### src/rtl/alu_mul_sequencer_if.sv
// Handshake and shared-ALU bus for the shift-add multiplier sequencer.
// The slave side is the sequencer; the master side is the requester plus the ALU.
interface alu_mul_sequencer_if;
  logic        start;
  logic [31:0] op_a;
  logic [31:0] op_b;
  logic        ready;
  logic        done;
  logic [31:0] result;
  logic [31:0] alu_in_1;
  logic [31:0] alu_in_2;
  logic [3:0]  alu_op;
  logic [31:0] alu_result;

  modport slave (
    input  start, op_a, op_b, alu_result,
    output ready, done, result, alu_in_1, alu_in_2, alu_op
  );

  modport master (
    output start, op_a, op_b, alu_result,
    input  ready, done, result, alu_in_1, alu_in_2, alu_op
  );
endinterface

### src/rtl/alu_mul_sequencer.sv
// Shift-add 32x32 multiplier (low 32 bits) that borrows an external ALU
// for every add and shift, one ALU operation per cycle.
module alu_mul_sequencer #(
  parameter int EARLY_EXIT = 1
) (
  input logic                 clk,
  input logic                 reset,
  alu_mul_sequencer_if.slave  bus
);

  localparam logic [2:0] IDLE = 3'd0;
  localparam logic [2:0] ADD  = 3'd1;
  localparam logic [2:0] SHL  = 3'd2;
  localparam logic [2:0] SHR  = 3'd3;
  localparam logic [2:0] DONE = 3'd4;

  localparam logic [3:0] OP_ADD  = 4'b0000;
  localparam logic [3:0] OP_SHL  = 4'b1100;
  localparam logic [3:0] OP_SHR  = 4'b1011;
  localparam logic [3:0] OP_NONE = 4'b1111;

  logic [2:0]  state;
  logic [31:0] acc;
  logic [31:0] mcand;
  logic [31:0] mplier;
  logic [31:0] result;
  logic [4:0]  iter;
  logic        last_iter;

  assign bus.ready  = (state == IDLE);
  assign bus.done   = (state == DONE);
  assign bus.result = result;

  // The shifted-out multiplier is already on alu_result during SHR, so the
  // exit decision uses it directly instead of waiting a cycle for mplier.
  assign last_iter = (iter == 5'd31) ||
                     ((EARLY_EXIT != 0) && (bus.alu_result == 32'd0));

  always_comb begin
    bus.alu_in_1 = 32'd0;
    bus.alu_in_2 = 32'd0;
    bus.alu_op   = OP_NONE;
    case (state)
      ADD: begin
        bus.alu_in_1 = acc;
        bus.alu_in_2 = mplier[0] ? mcand : 32'd0;
        bus.alu_op   = OP_ADD;
      end
      SHL: begin
        bus.alu_in_1 = mcand;
        bus.alu_op   = OP_SHL;
      end
      SHR: begin
        bus.alu_in_1 = mplier;
        bus.alu_in_2 = 32'd1;
        bus.alu_op   = OP_SHR;
      end
      default: ;
    endcase
  end

  always_ff @(posedge clk) begin
    if (reset) begin
      state  <= IDLE;
      acc    <= 32'd0;
      mcand  <= 32'd0;
      mplier <= 32'd0;
      result <= 32'd0;
      iter   <= 5'd0;
    end else begin
      case (state)
        IDLE: begin
          if (bus.start) begin
            acc    <= 32'd0;
            mcand  <= bus.op_a;
            mplier <= bus.op_b;
            iter   <= 5'd0;
            if (bus.op_b == 32'd0) begin
              result <= 32'd0;
              state  <= DONE;
            end else begin
              state  <= ADD;
            end
          end
        end
        ADD: begin
          acc   <= bus.alu_result;
          state <= SHL;
        end
        SHL: begin
          mcand <= bus.alu_result;
          state <= SHR;
        end
        SHR: begin
          mplier <= bus.alu_result;
          iter   <= iter + 5'd1;
          if (last_iter) begin
            result <= acc;
            state  <= DONE;
          end else begin
            state  <= ADD;
          end
        end
        DONE:    state <= IDLE;
        default: state <= IDLE;
      endcase
    end
  end

endmodule

### src/flat_wrapper.sv
// flat-port wrapper written by rule: the top's interface ports become plain ports
module alu_mul_sequencer_flat 
#(
  parameter int EARLY_EXIT = 1
)
  (clk, reset, bus_start, bus_op_a, bus_op_b, bus_alu_result, bus_ready, bus_done, bus_result, bus_alu_in_1, bus_alu_in_2, bus_alu_op);
  alu_mul_sequencer_if bus_i ();
  input logic clk;
  input logic reset;
  input wire logic [$bits(bus_i.start)-1:0] bus_start;
  input wire logic [$bits(bus_i.op_a)-1:0] bus_op_a;
  input wire logic [$bits(bus_i.op_b)-1:0] bus_op_b;
  input wire logic [$bits(bus_i.alu_result)-1:0] bus_alu_result;
  output wire logic [$bits(bus_i.ready)-1:0] bus_ready;
  output wire logic [$bits(bus_i.done)-1:0] bus_done;
  output wire logic [$bits(bus_i.result)-1:0] bus_result;
  output wire logic [$bits(bus_i.alu_in_1)-1:0] bus_alu_in_1;
  output wire logic [$bits(bus_i.alu_in_2)-1:0] bus_alu_in_2;
  output wire logic [$bits(bus_i.alu_op)-1:0] bus_alu_op;
  assign bus_i.start = bus_start;
  assign bus_i.op_a = bus_op_a;
  assign bus_i.op_b = bus_op_b;
  assign bus_i.alu_result = bus_alu_result;
  assign bus_ready = bus_i.ready;
  assign bus_done = bus_i.done;
  assign bus_result = bus_i.result;
  assign bus_alu_in_1 = bus_i.alu_in_1;
  assign bus_alu_in_2 = bus_i.alu_in_2;
  assign bus_alu_op = bus_i.alu_op;
  alu_mul_sequencer #(.EARLY_EXIT(EARLY_EXIT)) u_core (.clk(clk), .reset(reset), .bus(bus_i));
endmodule
### config.mk
export PLATFORM = ihp-sg13g2
export DESIGN_NAME = alu_mul_sequencer_flat
export DESIGN_NICKNAME = d
export VERILOG_FILES = /design/src/rtl/alu_mul_sequencer_if.sv /design/src/rtl/alu_mul_sequencer.sv /design/src/flat_wrapper.sv
export SDC_FILE = /design/constraint.sdc
export NUM_CORES = 1
export LEC_CHECK = 0
export ABC_AREA = 0
export BUFFER_PORTS_ARGS = -buffer_cell sg13g2_buf_4
export CAP_MARGIN = 10
export CORE_ASPECT_RATIO = 1.4
export CORE_MARGIN = 18
export CORE_UTILIZATION = 50
export CTS_BUF_LIST = sg13g2_buf_8 sg13g2_buf_16
export CTS_CLUSTER_SIZE = 7
export DETAILED_ROUTE_END_ITERATION = 6
export PLACE_DENSITY = 0.85
export RECOVER_POWER = 25
export SYNTH_ARGS = -nofsm -noshare
export SYNTH_HDL_FRONTEND = slang
export SYNTH_SLANG_ARGS = --single-unit
### constraint.sdc
create_clock -name clk -period 3.44 [get_ports clk]
set_input_delay 0.172 -clock clk [delete_from_list [all_inputs] [get_ports clk]]
set_output_delay 0.172 -clock clk [all_outputs]
set_load 0.005 [all_outputs]
==> results of run 1 <==
==> cells in the final DEF (no fill, tap or decap), drive strengths merged <==
cell type,synthesis,final
nand3b,2,2
nor2,205,205
a21o,1,1
o21ai,37,37
dfrbpq,136,136
tiehi,1,136
dlygate4sd3,0,1
nand2,38,38
buf,83,314
and2,36,36
a22oi,64,64
or3,1,1
and4,5,5
inv,4,12
or2,2,2
a21oi,10,10
nor3,65,65
a221oi,2,2
xnor2,2,2
dlygate4sd2,0,33
mux2,96,96
nand3,3,3
nor2b,2,2
nand4,32,32
nand2b,2,2
nor4,16,16
==> layout make-up <==
type                       instances  area [µm²]  area share (%)
clock buffer                      49        1504           7.805
clock inverter                     8       43.55          0.2260
tie                              136       987.0           5.122
inverter                           4       25.40          0.1318
timing repair buffer             299        3616           18.76
multi-input combinational        621        6432           33.38
sequential                       136        6662           34.57
==> per-stage QoR <==
step	util (%)	hold WS, ps	cell area, µm²
finish	69.71	21.02	19270
global route	69.71	0.2651	19270
CTS	69.74	2.317	19280
detailed placement	64.14	288.9	17730
global placement	64.14	286.6	17730
floorplan	-	278.8	14950
==> sequential cells by signal, summed over array words and instances, names as in the netlist <==
signal / cells
u_core.state: 3
u_core.iter: 5
u_core.mplier: 32
u_core.acc: 32
u_core.mcand: 32
u_core.bus.result: 32
==> worst max path at each step <==
stage,end,slack (ps),cells past startpoint
floorplan,u_core.bus.result[19]$_SDFFE_PP0P_,2300,7
global placement,u_core.bus.result[6]$_SDFFE_PP0P_,1340,8
detailed placement,u_core.bus.result[9]$_SDFFE_PP0P_,1220,8
CTS,bus_alu_in_1[12],1250,8
global route,bus_alu_in_2[10],1040,8
finish,bus_alu_in_2[5],1200,8
==> worst max-delay path, cell delays in order (launching register included) <==
cell and delay [ps]:
dfrbpq_1 240, buf_1 180, nand2b_1 190, nor2_1 270, and2_1 210, buf_1 190, buf_1 200, and2_1 130
buf_4 90
==> power by group through the flow <==
stage | sequential (mW) | combinational (mW) | clock, mW
6_report | 2.70 | 1.49 | 1.98
3_3_place_gp | 2.70 | 1.44 | 0
5_1_grt | 2.72 | 1.63 | 2.07
3_5_place_dp | 2.71 | 1.47 | 0
4_1_cts | 2.70 | 1.49 | 1.98
2_1_floorplan | 2.65 | 1.04 | 0
==> layer usage <==
metal	share of wire [%]	vias to the layer above	wire, µm
Metal1	-	3741	-
Metal2	51	3513	19070
Metal3	41	368	15400
Metal4	8.1	5	3046
Metal5	0.056	-	21
==> kinds of logic after synthesis <==
kind of cell           share of synthesized area [%]
AND/OR/NAND/NOR                                25.02
AO/OA/AOI/OAI                                  8.359
buffers and inverters                          6.181
XOR/XNOR                                      0.2078
flip-flops                                     47.68
other                                        0.05194
multiplexers                                   12.49
==> timing repair <==
action,4_1_cts,5_1_grt
setup buffers,0,0
endpoints found under the hold margin,0,1
hold buffers,0,1
endpoints found under the setup margin,0,0
==> impl_metrics.json, run 1 <==
{
  "failed_checks": "fanout limit",
  "worstSetupEndpointType": "output port",
  "max_freq_ghz": 0.4458,
  "period_minus_slack_ps": 2243,
  "coreArea_mm2": 0.02764,
  "via_per_inst": 6.087,
  "die_w_um": 177.3,
  "h-tree-depth": 5,
  "hold_viol_final": 0,
  "routed_wl_um": 37530,
  "r2r-start": "u_core.state[0]$_SDFFE_PP0P_",
  "hold_end": "u_core.acc[23]$_SDFFE_PP0P_",
  "area_delta_synth_final_pct": 37.90,
  "layout.nets": 1346,
  "row_count": 52,
  "synthCells": 845,
  "ys_warn_count": 1,
  "antennaDiodeCount": 0,
  "place_inst": 1195,
  "fin_skew_ps": 8.803,
  "peakVddDrop_mv": 14.43,
  "synth_top_area_share_pct": 47.68,
  "die-area_mm2": 0.04145,
  "clock_path_buffers": 3,
  "synth_most_common_cell": "nor2_1",
  "yosys_register_bits": 136,
  "reg2reg_setup_slack_ps": 1240,
  "grt_pass1_vias": 7671,
  "p_switching_mw": 1.574,
  "taps": 0,
  "grt.total_usage_pct": 12.04,
  "fp.dieH_um": 233.8,
  "grt_util_metal3_pct": 17.11,
  "p_leak_nw": 666.4,
  "worst-r2r-cell-count": 9,
  "hold_path_depth": 3,
  "seq_area_frac_synth_pct": 47.68,
  "grt.busiest_layer": "Metal2",
  "rsz0062_at_grt": "no",
  "finalCritPeriodShare_pct": 65.20,
  "fill_cells": 1300,
  "status": "complete, but fails checks",
  "antenna_found_initial": 0,
  "slew_headroom_pct": 72.76,
  "grt_pass1_wl_um": 55900,
  "start_util_pct": 50.55,
  "clock-root-buffer": "buf_8",
  "layout-drive-gt1-share_pct": 18.28,
  "yosys-top-cells-area": "dfrbpq_1, mux2_1, nor2_1",
  "p_per_area_mw_per_mm2": 320.2,
  "r2r_end": "u_core.mplier[13]$_SDFFE_PP0P_",
  "setup_viol": 0,
  "use_metal2_pct": 31.48,
  "p_sw_share_pct": 25.51,
  "metal4_usage_pct": 1.239,
  "routedWlPerCell_um": 29.95,
  "io_pins": 201,
  "setup_tns_ps": 0,
  "hold_class": "input port to flop",
  "p_seq_share_pct": 43.7,
  "cts_inserted_buffers": 49,
  "grt_max_degree": 17,
  "avgSynthCellArea_um2": 16.54,
  "criticalPathCategory": "flop to output port",
  "required_ps": 3270,
  "internal_power_mw": 4.596,
  "power.total_mw": 6.170,
  "hpwl_um": 29680,
  "hold_start": "bus_alu_result[23]",
  "slew_viol_final": 0,
  "drt_iter0_markers": 454,
  "finalNonFillerCells": 1253,
  "dp_slack_ps": 1224,
  "yosysUniqueCellTypes": 35,
  "yosysTopAreaCell": "dfrbpq_1",
  "critPathMaxFanout": 8,
  "start_kind": "flop",
  "cts_tree": "done",
  "cp-startpoint": "u_core.state[0]$_SDFFE_PP0P_",
  "clock-sinks": 136,
  "max-cap-violations": 0,
  "netlist_area_mm2": 0.01397,
  "clk_pin_slew_ps": 30,
  "synthTopCellsByCount": "nor2_1, dfrbpq_1, mux2_1, nor3_1, a22oi_1",
  "synth_flop_cell": "dfrbpq_1",
  "critPathArrivalTime_ps": 2070,
  "io_buffers": 200,
  "cts-resized-gates": 0,
  "comb_power_share_pct": 24.2,
  "worst_pin_slew_ps": 683.0,
  "drv_fanout": 1,
  "vias": 7627,
  "clock_latency_ps": 370,
  "drc_errors": 0,
  "overflow": 0,
  "setup_ws_ps": 1197,
  "postRouteAntennaNets": 0,
  "dr.pass1.iters": 4,
  "gp_congestion": 0.5729,
  "clkPwrFrac_pct": 32.1
}
No activity file was read; power rests on OpenSTA's default activity.
==> inputs of run 2 (changes only) <==
--- a/config.mk
+++ b/config.mk
@@ -5,7 +5,7 @@
 export SDC_FILE = /design/constraint.sdc
 export NUM_CORES = 1
 export LEC_CHECK = 0
-export ABC_AREA = 0
+export ABC_AREA = 1
 export BUFFER_PORTS_ARGS = -buffer_cell sg13g2_buf_4
 export CAP_MARGIN = 10
 export CORE_ASPECT_RATIO = 1.4
@@ -14,7 +14,7 @@
 export CTS_BUF_LIST = sg13g2_buf_8 sg13g2_buf_16
 export CTS_CLUSTER_SIZE = 7
 export DETAILED_ROUTE_END_ITERATION = 6
-export PLACE_DENSITY = 0.85
+export PLACE_DENSITY = 0.88
 export RECOVER_POWER = 25
 export SYNTH_ARGS = -nofsm -noshare
 export SYNTH_HDL_FRONTEND = slang
==> constraint.sdc (replaced) <==
create_clock -name clk -period 1.97 [get_ports clk]
set_input_delay 0.0985 -clock clk [delete_from_list [all_inputs] [get_ports clk]]
set_output_delay 0.0985 -clock clk [all_outputs]
set_load 0.005 [all_outputs]
==> run 2 against run 1 <==
Net effect: the run still ends with fanout limit unresolved; worst hold slack worse by 8.1 ps; register-to-register slack worse by 1100 ps; setup slack got worse by 1100 ps; sequential power increased by 84%.
==> impl_metrics.json, run 2 <==
{
  "cpPeakStageDelay_ps": 400,
  "overflow": 0,
  "hold_start": "bus_op_b[8]",
  "yosys_register_bits": 136,
  "path_cells": "inv_1, nand2_1, inv_1, nand2b_1, nand2_2, buf_4, buf_1, a21oi_1, dlygate4sd3_1, a21oi_1, nor2_1",
  "grt_max_degree": 17,
  "failed_checks": "fanout limit",
  "required_ps": 2220,
  "fill_cells": 1186,
  "antennaDiodeCount": 0,
  "fp.dieH_um": 234.0,
  "criticalPathCategory": "flop to flop",
  "critPathMaxFanout": 8,
  "ys_warn_count": 1,
  "h-tree-depth": 5,
  "clk_pin_slew_ps": 30,
  "yosys-top-cells-area": "dfrbpq_1, nand2_1, a21oi_1",
  "drv_fanout": 1,
  "start_kind": "flop",
  "antenna_found_initial": 0,
  "final_common_cell": "nand2_1",
  "clock_latency_ps": 360,
  "synth_flop_cell": "dfrbpq_1",
  "slew_headroom_pct": 89.37,
  "peakVddDrop_mv": 8.803,
  "area_delta_synth_final_pct": 47.13,
  "postRouteAntennaNets": 0,
  "fin_skew_ps": 8.076,
  "hold_viol_final": 0,
  "cts_inserted_buffers": 49,
  "drc_errors": 0,
  "grt.total_usage_pct": 12.76,
  "critPathArrivalTime_ps": 2080,
  "synthCells": 968,
  "fin_util_pct": 74.24,
  "gp_congestion": 0.5180,
  "synthTopCellsByCount": "nand2_1, dfrbpq_1, a21oi_1, nor2_1, nand3_1",
  "slew_viol_final": 0,
  "clock_path_buffers": 3,
  "cp-startpoint": "u_core.state[1]$_SDFFE_PP0P_",
  "seq_area_frac_synth_pct": 47.61,
  "clock-root-buffer": "buf_8",
  "worstSetupEndpointType": "flop",
  "io_pins": 201,
  "max-cap-violations": 0,
  "yosysTopAreaCell": "dfrbpq_1",
  "vias": 8666,
  "finalCritPeriodShare_pct": 93.13,
  "setup_viol": 0,
  "setup_tns_ps": 0,
  "yosysUniqueCellTypes": 27,
  "coreArea_mm2": 0.02774,
  "cts_tree": "done",
  "status": "complete, but fails checks",
  "io_buffers": 200,
  "r2r-start": "u_core.state[1]$_SDFFE_PP0P_",
  "clock-sinks": 136,
  "layout.nets": 1557,
  "routed_wl_um": 39530,
  "start_util_pct": 50.46,
  "worst_path_max_delay_cell": "dlygate4sd3_1",
  "row_count": 52,
  "hold_class": "input port to flop",
  "netlist_area_mm2": 0.01400,
  "grt_pass1_vias": 8349,
  "p_per_area_mw_per_mm2": 556.7,
  "die_w_um": 177.4,
  "p_leak_nw": 622.2,
  "period_minus_slack_ps": 1835,
  "hpwl_um": 28780,
  "avgSynthCellArea_um2": 14.46,
  "power.total_mw": 11.47,
  "dr.pass1.iters": 5,
  "drt_iter0_markers": 718,
  "routedWlPerCell_um": 27.00,
  "synth_most_common_cell": "nand2_1",
  "taps": 0,
  "synth_top_area_share_pct": 47.61,
  "final_cell_mix": "nand2_1, buf_4, dfrbpq_1, tiehi, a21oi_1",
  "via_per_inst": 5.919,
  "grt_pass1_wl_um": 60260,
  "max_freq_ghz": 0.5450,
  "layout-drive-gt1-share_pct": 20.77,
  "worst_pin_slew_ps": 266.5,
  "die-area_mm2": 0.04151
}
[run 2: cell count changes after synthesis, moves of 31 or more]
cell     before  now
nand2_1      38  199
a21oi_1       9  127
mux2_1       94    1
nor2_1      203  115
nand3_1       3   67
nor3_1       65   11
inv_1         2   49
and2_1       36    1
nand2_2       0   32
nand4_1      32    0
a22oi_1      64   33
[run 2: timing repair]
item,in CTS,in global routing
setup endpoints to repair,1,7
gates resized for setup,0,6
cloned,0,0
setup buffers,2,0
pin swaps,1,0
hold endpoints to repair,85,0
hold buffers,69,0
[run 2: final timing paths]
| check | endpoint | slack, ps | cells past startpoint |
|---|---|---|---|
| setup reg to reg | u_core.mcand[25]$_SDFFE_PP0P_ | 140 | 11 |
| hold reg to reg | u_core.mplier[29]$_SDFFE_PP0P_ | 290 | 2 |
| setup / recovery | u_core.mcand[25]$_SDFFE_PP0P_ | 140 | 11 |
| hold / removal | u_core.mplier[8]$_SDFFE_PP0P_ | 10 | 5 |
[run 2: kinds of logic after synthesis]
kind of cell | Yosys count | synth area share, %
compound gates | 240 | 17.18
buf+inv | 130 | 8.129
flops | 136 | 47.61
mux | 1 | 0.1296
other cells | 1 | 0.05186
simple gates | 460 | 26.90
[run 2: layer usage]
metal / GRT usage [%] / wire, µm / vias to the layer above
Metal2: 35.40 / 21160 / 3979
Metal5: 0 / 59 / -
Metal1: - / - / 4176
Metal3: 16.36 / 14500 / 507
Metal4: 1.515 / 3800 / 4
[run 2: critical path, delay by kind of cell (launching register included)]
kind	cells	cell delay, ps
compound gates	2	160
flops	1	200
simple gates	4	420
buf+inv	5	940
[run 2: cell type report]
cell class	count	area [µm²]	share of cell area, %
tie cells	136	987.0	4.793
repair buffers	382	4901	23.80
flip-flops and latches	136	6662	32.35
inverters	52	299.4	1.454
multi-input cells	701	6196	30.09
clock inverters	8	43.55	0.2115
clock buffers	49	1504	7.304
[run 2: where the power goes]
group | internal (mW) | switching [mW] | total [mW]
combinational | 1.13 | 1.90 | 3.04
clock | 2.42 | 1.03 | 3.45
sequential | 4.66 | 0.319 | 4.98
[run 2: stage by stage]
step                hold slack [ps]  cells  cell area, µm²  setup slack (ps)
floorplan                     235.2   1103           14980             881.8
global placement              275.2   1336           17900             405.2
detailed placement            273.1   1336           17900             336.3
CTS                          0.6300   1464           20590             111.1
global route                  5.725   1464           20590            -5.011
finish                        12.91   1464           20590             135.3
==> inputs of run 3 (changes only) <==
--- a/config.mk
+++ b/config.mk
@@ -12,6 +12,7 @@
 export CORE_MARGIN = 18
 export CORE_UTILIZATION = 50
 export CTS_BUF_LIST = sg13g2_buf_8 sg13g2_buf_16
+export CTS_CLUSTER_DIAMETER = 60
 export CTS_CLUSTER_SIZE = 7
 export DETAILED_ROUTE_END_ITERATION = 6
 export PLACE_DENSITY = 0.88
==> constraint.sdc (replaced) <==
create_clock -name clk -period 1.97 [get_ports clk]
set_input_delay 0 -clock clk [delete_from_list [all_inputs] [get_ports clk]]
set_output_delay 0 -clock clk [all_outputs]
set_load 0.005 [all_outputs]
==> run 3 against run 2 <==
Net effect: the flow still finishes with violations (fanout limit); critical endpoint is now u_core.mcand[23]$_SDFFE_PP0P_; global-route usage grew 0.89 points; wire length increased by 7.2%; highest routed layer unchanged; critical path type unchanged; sequential share of layout area is 0.83 points lower; largest cell class unchanged; non-clock buffer count rose by 39; combinational power is 3% higher.
==> impl_metrics.json, run 3 (synthesis results as in run 2) <==
{
  "worst_pin_slew_ps": 264.0,
  "vias": 9002,
  "r2r-start": "u_core.state[1]$_SDFFE_PP0P_",
  "critPathArrivalTime_ps": 2050,
  "drt_iter0_markers": 754,
  "routedWlPerCell_um": 28.19,
  "cpPeakStageDelay_ps": 430,
  "p_leak_nw": 609.6,
  "dr.pass1.iters": 5,
  "area_delta_synth_final_pct": 51.00,
  "drc_errors": 0,
  "gp_congestion": 0.5190,
  "worst_path_max_delay_cell": "dlygate4sd3_1",
  "grt.busiest_layer": "Metal2",
  "start_kind": "flop",
  "grt.total_usage_pct": 13.65,
  "grt_max_degree": 17,
  "cts_tree": "done",
  "io_pins": 201,
  "layout-drive-gt1-share_pct": 19.43,
  "required_ps": 2220,
  "finalCritPeriodShare_pct": 91.33,
  "max-cap-violations": 0,
  "status": "complete, but fails checks",
  "coreArea_mm2": 0.02774,
  "worstSetupEndpointType": "flop",
  "peakVddDrop_mv": 9.911,
  "antennaDiodeCount": 0,
  "critPathMaxFanout": 8,
  "final_cell_mix": "nand2_1, buf_4, dfrbpq_1, tiehi, a21oi_1",
  "clock_path_buffers": 3,
  "grt_util_metal3_pct": 16.92,
  "cts_inserted_buffers": 49,
  "hold_class": "input port to flop",
  "max_freq_ghz": 0.5558,
  "hold_viol_final": 0,
  "hpwl_um": 29140,
  "overflow": 0,
  "use_metal2_pct": 36.72,
  "rsz0062_at_grt": "no",
  "clk_pin_slew_ps": 30,
  "layout.nets": 1596,
  "die_w_um": 177.4,
  "setup_tns_ps": 0,
  "routed_wl_um": 42380,
  "path_cells": "inv_1, nand2_1, inv_1, nand2b_1, nand2_2, buf_4, buf_1, a21oi_1, dlygate4sd3_1, a21oi_1, nor2_1",
  "postLayoutCellArea_mm2": 0.02113,
  "antenna_found_initial": 0,
  "criticalPathCategory": "flop to flop",
  "p_per_area_mw_per_mm2": 547.5,
  "setup_viol": 0,
  "power.total_mw": 11.57,
  "fp.dieH_um": 234.0,
  "clock-root-buffer": "buf_8",
  "row_count": 52,
  "fill_cells": 1103,
  "start_util_pct": 50.46,
  "postRouteAntennaNets": 0,
  "taps": 0,
  "slew_viol_final": 0,
  "metal4_usage_pct": 3.513,
  "grt_pass1_vias": 8695,
  "placed_cell_area_mm2": 0.01793,
  "h-tree-depth": 5,
  "failed_checks": "fanout limit",
  "io_buffers": 200,
  "final_common_cell": "nand2_1",
  "fin_skew_ps": 8.355,
  "grt_pass1_wl_um": 63600,
  "clock-sinks": 136,
  "clock_latency_ps": 370,
  "period_minus_slack_ps": 1799,
  "cp-startpoint": "u_core.state[1]$_SDFFE_PP0P_",
  "slew_headroom_pct": 89.47,
  "drv_fanout": 1,
  "hold_start": "bus_alu_result[27]",
  "die-area_mm2": 0.04151,
  "via_per_inst": 5.989
}
## run 3: power by group
group	internal [mW]	total [mW]	switching (mW)
clock network	2.42	3.47	1.05
logic	1.16	3.12	1.96
registers	4.66	4.99	0.322
total	8.24	11.6	3.33
## run 3: through the flow
step | hold WS (ps) | setup slack [ps] | utilization (%) | std cells
floorplan | 136.7 | 881.8 | - | 1103
global placement | 172.7 | 454.5 | 64.63 | 1341
detailed placement | 168.8 | 401.0 | 64.63 | 1341
CTS | 147.2 | 69.17 | 76.15 | 1499
global route | 225.4 | 24.10 | 76.19 | 1503
finish | 237.1 | 170.7 | 76.19 | 1503
## run 3: path summary, 6_finish.rpt
kind | slack (ps) | endpoint | cells past startpoint
worst max-delay path | 170 | u_core.mcand[23]$_SDFFE_PP0P_ | 11
worst min-delay path | 240 | u_core.acc[27]$_SDFFE_PP0P_ | 4
worst max register to register | 170 | u_core.mcand[23]$_SDFFE_PP0P_ | 11
worst min register to register | 290 | u_core.mplier[28]$_SDFFE_PP0P_ | 2
## run 3: worst max-delay path: cells and delay by family, from the launching register on
kind                   cells  cell delay [ps]
buffers and inverters      5              930
flip-flops                 1              190
AO/OA/AOI/OAI              2              170
AND/OR/NAND/NOR            4              390
## run 3: area by class of cell
type,count,area (µm²),area share [%]
Clock buffer,49,1504,7.117
Inverter,52,297.6,1.408
Tie cell,136,987.0,4.670
Multi-Input combinational cell,701,6185,29.27
Timing Repair Buffer,421,5454,25.81
Clock inverter,8,43.55,0.2060
Sequential cell,136,6662,31.52
## run 3: metal layers
layer   share of wire, %  wire (µm)
Metal2                51      21710
Metal5             0.031         13
Metal4                13       5501
Metal3                36      15150
## run 3: repair_timing
item	4_1_cts	5_1_grt
gates resized for setup	0	3
endpoints found under the setup margin	0	14
setup buffers	0	4
hold buffers	101	0
hold endpoints to repair	99	0
